--- config.mk ---
export PLATFORM = asap7
export DESIGN_NAME = gate_bist
export DESIGN_NICKNAME = d
export VERILOG_FILES = /design/src/rtl/gate_bist_pkg.sv /design/src/rtl/gate_bist_timer.sv /design/src/rtl/gate_bist.sv
export SDC_FILE = /design/constraint.sdc
export NUM_CORES = 1
export LEC_CHECK = 0
export ABC_AREA = 1
export CAP_MARGIN = 20
export CORE_ASPECT_RATIO = 1.2
export CORE_MARGIN = 0.75
export CORE_UTILIZATION = 30
export CORNER = BC
export DETAILED_ROUTE_END_ITERATION = 10
export DONT_BUFFER_PORTS = 1
export HOLD_SLACK_MARGIN = 2.0
export PLACE_DENSITY = 0.48
export SYNTH_ARGS = -nofsm -noshare
export SYNTH_HDL_FRONTEND = slang
export SYNTH_SLANG_ARGS = --single-unit
export TNS_END_PERCENT = 30
--- constraint.sdc ---
# times in ps, capacitances in fF
create_clock -name clk -period 270 [get_ports clk]
set_clock_uncertainty 5 [all_clocks]
set_input_delay 0 -clock clk [delete_from_list [all_inputs] [get_ports clk]]
set_output_delay 0 -clock clk [all_outputs]
set_load 0.5 [all_outputs]
--- src/rtl/gate_bist_pkg.sv ---
// Shared types and constants for the two-input gate BIST sequencer.
package gate_bist_pkg;

   // Sequencer states: waiting for a request, stepping vectors, reporting
   typedef enum logic [1:0] {
      ST_IDLE   = 2'd0,
      ST_SETTLE = 2'd1,
      ST_DONE   = 2'd2
   } state_t;

   // Reference truth tables, bit index = {x,y}
   localparam logic [3:0] TT_AND  = 4'b1000;
   localparam logic [3:0] TT_OR   = 4'b1110;
   localparam logic [3:0] TT_NAND = 4'b0111;
   localparam logic [3:0] TT_NOR  = 4'b0001;
   localparam logic [3:0] TT_XOR  = 4'b0110;
   localparam logic [3:0] TT_XNOR = 4'b1001;

endpackage

--- src/rtl/gate_bist_timer.sv ---
// Settle timer: counts SETTLE_CYCLES-1 down to 0 and reloads on request.
module gate_bist_timer #(
   parameter int SETTLE_CYCLES = 7
) (
   input  logic clk,
   input  logic rst,
   input  logic load,
   output logic zero
);

   // A single-cycle settle time still needs a one-bit counter that sits at 0
   localparam int TW = (SETTLE_CYCLES > 1) ? $clog2(SETTLE_CYCLES) : 1;
   localparam logic [TW-1:0] RELOAD = TW'(SETTLE_CYCLES - 1);

   logic [TW-1:0] count;

   // Reload holds the count at its start value; otherwise count down and stop at 0
   always_ff @(posedge clk) begin
      if (rst) begin
         count <= RELOAD;
      end else if (load) begin
         count <= RELOAD;
      end else if (count != '0) begin
         count <= count - TW'(1);
      end
   end

   assign zero = (count == '0);

endmodule

--- src/rtl/gate_bist.sv ---
// Gate BIST sequencer: walks {x,y} through 00,01,10,11, samples z after each
// settle period and compares the captured truth table against EXPECTED.
module gate_bist
   import gate_bist_pkg::*;
#(
   parameter int         SETTLE_CYCLES = 7,
   parameter logic [3:0] EXPECTED      = TT_NAND
) (
   input  logic       clk,
   input  logic       rst,
   input  logic       start,
   input  logic       z,
   output logic       x,
   output logic       y,
   output logic       busy,
   output logic       done,
   output logic       pass,
   output logic [3:0] observed,
   output logic [3:0] fail_mask
);

   state_t     state;
   state_t     state_next;
   logic [1:0] vec;
   logic [1:0] vec_inc;
   logic [3:0] obs_next;
   logic       accept;
   logic       sample;
   logic       finish;
   logic       timer_load;
   logic       timer_zero;

   // Keep the timer parked at its reload value outside SETTLE so each vector
   // gets a full settle period, and reload it after every sample
   assign timer_load = (state != ST_SETTLE) || timer_zero;
   assign vec_inc    = vec + 2'd1;

   gate_bist_timer #(
      .SETTLE_CYCLES(SETTLE_CYCLES)
   ) u_timer (
      .clk (clk),
      .rst (rst),
      .load(timer_load),
      .zero(timer_zero)
   );

   // State register
   always_ff @(posedge clk) begin
      if (rst) begin
         state <= ST_IDLE;
      end else begin
         state <= state_next;
      end
   end

   // Next-state decode plus the accept/sample/finish strobes for the datapath
   always_comb begin
      state_next = state;
      accept     = 1'b0;
      sample     = 1'b0;
      finish     = 1'b0;
      case (state)
         ST_IDLE: begin
            if (start) begin
               accept     = 1'b1;
               state_next = ST_SETTLE;
            end
         end
         ST_SETTLE: begin
            if (timer_zero) begin
               sample = 1'b1;
               if (vec == 2'd3) begin
                  finish     = 1'b1;
                  state_next = ST_DONE;
               end
            end
         end
         ST_DONE: begin
            state_next = ST_IDLE;
         end
         default: begin
            state_next = ST_IDLE;
         end
      endcase
   end

   // Truth table including the bit being sampled this cycle, so the final
   // verdict can be formed on the same edge that captures the last vector
   always_comb begin
      obs_next      = observed;
      obs_next[vec] = z;
   end

   // Stimulus registers: vector counter and the registered gate inputs
   always_ff @(posedge clk) begin
      if (rst) begin
         vec <= 2'd0;
         x   <= 1'b0;
         y   <= 1'b0;
      end else if (accept) begin
         vec <= 2'd0;
         x   <= 1'b0;
         y   <= 1'b0;
      end else if (sample) begin
         if (finish) begin
            vec <= 2'd0;
            x   <= 1'b0;
            y   <= 1'b0;
         end else begin
            vec    <= vec_inc;
            {x, y} <= vec_inc;
         end
      end
   end

   // Status and result registers; results stay frozen from done until the
   // next accepted start clears them
   always_ff @(posedge clk) begin
      if (rst) begin
         busy      <= 1'b0;
         done      <= 1'b0;
         pass      <= 1'b0;
         observed  <= 4'b0000;
         fail_mask <= 4'b0000;
      end else begin
         done <= 1'b0;
         if (accept) begin
            busy      <= 1'b1;
            pass      <= 1'b0;
            observed  <= 4'b0000;
            fail_mask <= 4'b0000;
         end else if (sample) begin
            observed <= obs_next;
            if (finish) begin
               busy      <= 1'b0;
               done      <= 1'b1;
               pass      <= (obs_next == EXPECTED);
               fail_mask <= obs_next ^ EXPECTED;
            end
         end
      end
   end

endmodule

==> results of run 1 <==
## area by class of cell
class	instances	area (um^2)	area share, %
repair buffers	13	0.9477	5.712
well taps	54	1.575	9.490
inverters	20	0.9914	5.975
clock buffers	4	0.3353	2.021
flip-flops and latches	18	5.249	31.63
multi-input cells	70	7.494	45.17
## worst max-delay path, delay by kind of cell, from the launching register on
family	cells	cell delay [ps]
AO/OA/AOI/OAI	1	9
flip-flops	1	54
AND/OR/NAND/NOR	4	77
buffers and inverters	2	24
## cells in the mapped netlist (all sizes together)
| cell type | instances | area share [%] |
|---|---|---|
| BUF | 3 | 2.9 |
| DFFHQN | 18 | 37 |
| AOI211 | 1 | 1.2 |
| AND2 | 3 | 1.9 |
| NAND2 | 23 | 17 |
| INV | 20 | 7.0 |
| OR4 | 1 | 0.82 |
| OAI22 | 1 | 1.0 |
| AO21 | 3 | 1.9 |
| AOI21 | 11 | 9.1 |
| OR5 | 1 | 0.82 |
| OAI21 | 8 | 6.6 |
| NAND3 | 1 | 1.1 |
| NOR2 | 12 | 8.7 |
| AND3 | 4 | 2.5 |
| OA21 | 1 | 0.72 |
## power by group
part / switching [W] / internal (W) / total (W)
Sequential: 0.00000288 / 0.000103 / 0.000106
Combinational: 0.0000158 / 0.0000107 / 0.0000265
Clock: 0.0000326 / 0.0000240 / 0.0000566
Total: 0.0000513 / 0.000137 / 0.000189
## flip-flops by register name, indices dropped and copies added (netlist names)
register / count
fail_mask: 4
pass: 1
state: 2
vec: 1
busy: 1
x: 1
done: 1
observed: 4
u_timer.count: 3
## final timing paths
check | endpoint | slack [ps]
setup reg to reg | busy | 94
hold reg to reg | observed[0] | 35
setup / recovery | busy | 94
hold / removal | fail_mask[1] | 7
## repair_timing
action / in CTS / in global routing
resized for setup: 0 / 0
hold endpoints to repair: 18 / 0
setup buffers: 0 / 0
hold buffers: 13 / 0
setup endpoints to repair: 0 / 0
## routing by layer
layer	wire [um]	part of all wire, %	vias up
M3	105	46	28
M7	0	0	-
M6	0	0	0
M1	-	-	374
M4	16	7.0	11
M2	94	41	435
M5	12	5.3	0
## kinds of logic after synthesis
group / Yosys count / share of synthesized area (%)
flip-flops: 18 / 37.11
AND/OR/NAND/NOR: 45 / 32.47
buffers and inverters: 23 / 9.897
AO/OA/AOI/OAI: 25 / 20.52
## per-stage QoR
stage / util [%] / power [W] / area [um^2] / hold WS [ps]
after global routing: 36.65 / 0.0001958 / 16.59 / 6.622
after detailed placement: 33.82 / 0.0001299 / 15.31 / -9.148
after global placement: 33.82 / 0.0001298 / 15.31 / -9.597
after floorplan: - / 0.0001294 / 14.14 / -10.27
after CTS: 36.65 / 0.0001910 / 16.59 / 6.286
final: 36.65 / 0.0001887 / 16.59 / 7.007
==> reports/qor.txt, run 1 <==
Status: finished, final reports clean
Layout Cells excl Fill: 179
Clock root cell: BUFx2
Pwr dens: 11370 nW/um^2
Min-delay worst type: input port to flip-flop
Gr ovfl total: 0
Crit path top cell by count: NAND2x2
H-tree depth: 1
Final period util: 65.13%
Site row count: 27
Hold Crit Start: z
Die Area: 70.06 um^2
Worst skew pair latency: 33 ps
DRT Pass-1 Iters: 2
Final Max Slew Viols: 0
Via count: 848
Worst-path clk slew: 24 ps
Routed Antenna Nets: 0
Via density: 4.737
Routed wire length: 228 um
Worst path slowest cell: DFFHQNx1
Final Setup Violations: 0
CP arrival: 200 ps
Wire length of the first global-routing pass: 400 um
Share of cells above drive strength 1: 28.80%
Reg2reg start: state[0]
# port buffers: 0
DIE WIDTH: 7.767 um
Drt drc: 0
Pleak: 9.102 nW
Placed cell count: 162
Syn_area_per_cell: 0.1274 um^2
Tightest Pin Transition: 82.33 ps
CP Capture Type: flip-flop
Most common cell after layout, fill and taps aside: DFFHQNx1
Hpwl dp: 178.4 um
Commonest cells after routing, fill and taps aside: DFFHQNx1 (18), NAND2x1 (17), BUFx2 (16)
Num Clock Sinks: 18
GRT busiest layer: M2
Grt M4 use: 1.649%
Startpoint types: flip-flop
Unrepaired setup endpoints after global routing: false
GRT M3 Usage: 8.804%
Wire length per cell: 1.274 um
Register bit count reported by yosys: 18
CP Cell Sequence: INVx4, NAND2x2, NOR2x2, NAND2x2, NAND2x1, AOI21x1, BUFx2
Worst stage delay on the critical path: 54 ps
Minimum clock period: 175.8 ps
Die Y: 9.020 um
Final Hold Viols: 0
Post-Syn Area: 14.14 um^2
Slew HR: 74.27%
Diodes inserted: 0
Max-Cap Viols: 0
Largest net degree at the start of global routing: 12
Starting Density: 31.24%
Reg2reg path depth: 7
Sequential-to-total area share from yosys stat: 37.11%
Worst vdd ir: 2.022 mV
CTS buffer count: 3
Hold path cells: 5
M2 Use GR: 10.04%
Max frequency: 5687 MHz
CP Max Fanout: 9
RePlAce Congestion: 0.4964
Vias in the first global route: 928
Setup TNS Final: 0 ps
Core area: 45.27 um^2
Deepest clock path buffer count: 2
I/O pin cnt: 17
Worst setup path class: flip-flop to flip-flop
Unique masters post-synth: 22
Syn Nets: 115
CTS tree: built
Initial drt markers: 17
Filler Cell Count: 247
Worst setup path start: state[0]
Final-stage net count: 130
Area growth syn-to-layout: 17.32%
Final setup margin: 94.16 ps
Gate Count Post-Synth: 111
Total GRT Usage: 4.702%
Required time of the worst setup path: 294 ps
Pre-CTS setup slack: 92.59 ps
Yosys warning total: 1
Note: power is estimated with default switching activity, not from simulation.
==> run 2: changes to the inputs <==
clock period = 180 ps   (was 270 ps; I/O delays follow)
==> run 2 against run 1 <==
  * Non-clock buffer count is 6 higher
  * Design area up 3.1%
  * Clock-buffer cell count stayed put
  * First-iteration DRC count shrank 53%
  * Total power rose by 50%
  * Combinational power up 49%
  * Register-to-register slack worse by 82 ps
  * Die area unchanged
  * Utilization is 1.1 points higher
  * Clock power rose by 51%
==> reports/qor.txt, run 2 (synthesized netlist as in run 1, its figures left out) <==
Final Hold Viols: 0
Die Y: 9.020 um
Commonest cells after routing, fill and taps aside: DFFHQNx1 (18), NAND2x1 (17), BUFx2 (17)
Reg2reg end: busy
Minimum clock period: 168.3 ps
Max-Cap Viols: 0
Wire length of the first global-routing pass: 385 um
Share of cells above drive strength 1: 32.06%
Initial drt markers: 8
Deepest clock path buffer count: 2
DIE WIDTH: 7.767 um
Site row count: 27
Final period util: 93.51%
CP Capture Type: flip-flop
Tightest Pin Transition: 51.96 ps
CP arrival: 191 ps
Starting Density: 31.24%
Multi-input gate area: 7.494 um^2
Net Sw Frac: 27.34%
Required time of the worst setup path: 203 ps
H-tree depth: 1
CTS tree: built
Unrepaired setup endpoints after global routing: false
CP Max Fanout: 6
Hpwl dp: 187.6 um
CTS buffer count: 3
Max frequency: 5941 MHz
Clock network fraction of total power: 30.2%
Routed Antenna Nets: 0
Sw Pwr: 0.00007755 W
Worst setup path class: flip-flop to flip-flop
Total GRT Usage: 4.556%
Reg2reg start: state[0]
Pwr dens: 16580 nW/um^2
Design area: 17.10 um^2
Largest net degree at the start of global routing: 11
Area growth syn-to-layout: 20.92%
Final Setup Violations: 0
Min-delay worst type: input port to flip-flop
Pint: 0.0002061 W
Final Max Slew Viols: 0
Setup crit end: busy
Filler Cell Count: 242
Startpoint types: flip-flop
Placed cell area: 15.75 um^2
Die Area: 70.06 um^2
Clock root cell: BUFx2
Worst-path clk slew: 26 ps
Status: finished, final reports clean
Most common cell after layout, fill and taps aside: DFFHQNx1
DRT Pass-1 Iters: 2
Reg2reg path depth: 7
Pre-CTS setup slack: 15.70 ps
RePlAce Congestion: 0.4868
Routed wire length: 226 um
Hold-fix buffers, CTS: 14
Drt drc: 0
Combinational power share: 14.0%
Worst skew pair latency: 34 ps
Setup TNS Final: 0 ps
Via count: 901
Final setup margin: 11.69 ps
Diodes inserted: 0
Biggest regs: fail_mask: 4 flops, observed: 4 flops, u_timer.count: 3 flops
Pleak: 9.810 nW
Final-stage net count: 136
Vias in the first global route: 911
I/O pin cnt: 17
# port buffers: 0
Worst setup path start: state[0]
Post CTS Setup Buffer Count: 0
Worst vdd ir: 2.444 mV
Reg area: 5.249 um^2
Wire length per cell: 1.222 um
Num Clock Sinks: 18
Flop pwr share: 55.8%
Via density: 4.870
Gr ovfl total: 0
Reg2Reg Setup Slack: 12 ps
Core area: 45.27 um^2
Slew HR: 83.76%
# resized after CTS: 0
## run 2: changes by cell type in the layout (fill, tap and decap cells not counted), sizes merged
cell	previous run	this run
BUF	17	23
## run 2: how the worst min path moves through the flow
stage	start	to	slack (ps)	depth (start not counted)
2_1_floorplan	rst	busy	-10	1
6_report	z	fail_mask[1]	6	5
4_1_cts	rst	state[0]	6	5
3_5_place_dp	rst	state[0]	-9	1
3_3_place_gp	rst	state[0]	-9	1
5_1_grt	rst	state[0]	6	5
## run 2: power by group through the flow
stage	Sequential [W]	Combinational, W	Clock, W
2_1_floorplan	0.000164	0.0000299	0
3_3_place_gp	0.000164	0.0000310	0
3_5_place_dp	0.000165	0.0000312	0
4_1_cts	0.000158	0.0000399	0.0000880
5_1_grt	0.000159	0.0000419	0.0000931
6_report	0.000158	0.0000396	0.0000857
## run 2: per-stage QoR
step	utilization (%)	hold slack (ps)	std cells	total power, W
6_report	37.78	5.745	185	0.0002836
5_1_grt	37.78	5.815	185	0.0002937
4_1_cts	37.78	6.344	185	0.0002863
3_5_place_dp	34.78	-9.382	167	0.0001957
3_3_place_gp	34.78	-9.358	167	0.0001955
2_1_floorplan	-	-10.27	111	0.0001941
## run 2: final cells by class
cell class | count | share of cell area (%)
multi-input cells | 70 | 43.82
flip-flops and latches | 18 | 30.69
well taps | 54 | 9.207
repair buffers | 19 | 8.525
inverters | 20 | 5.797
clock buffers | 4 | 1.961
## run 2: metal layers
| layer | vias to the layer above | wire length [um] | track usage [%] | part of all wire [%] |
|---|---|---|---|---|
| M4 | 10 | 15 | 1.833 | 6.6 |
| M1 | 386 | - | - | - |
| M3 | 26 | 109 | 8.851 | 48 |
| M2 | 479 | 93 | 9.589 | 41 |
| M6 | 0 | 0 | 0 | 0 |
| M7 | - | 0 | 0 | 0 |
| M5 | 0 | 7 | 1.982 | 3.1 |
## run 2: worst max-delay path, stage by stage, from the launching register on
cell	delay (ps)
DFFHQNx1	54
INVx4	10
NAND2x2	17
NOR2x2	21
NAND2x2	21
NAND2x1	10
AOI21x1	9
BUFx2	14
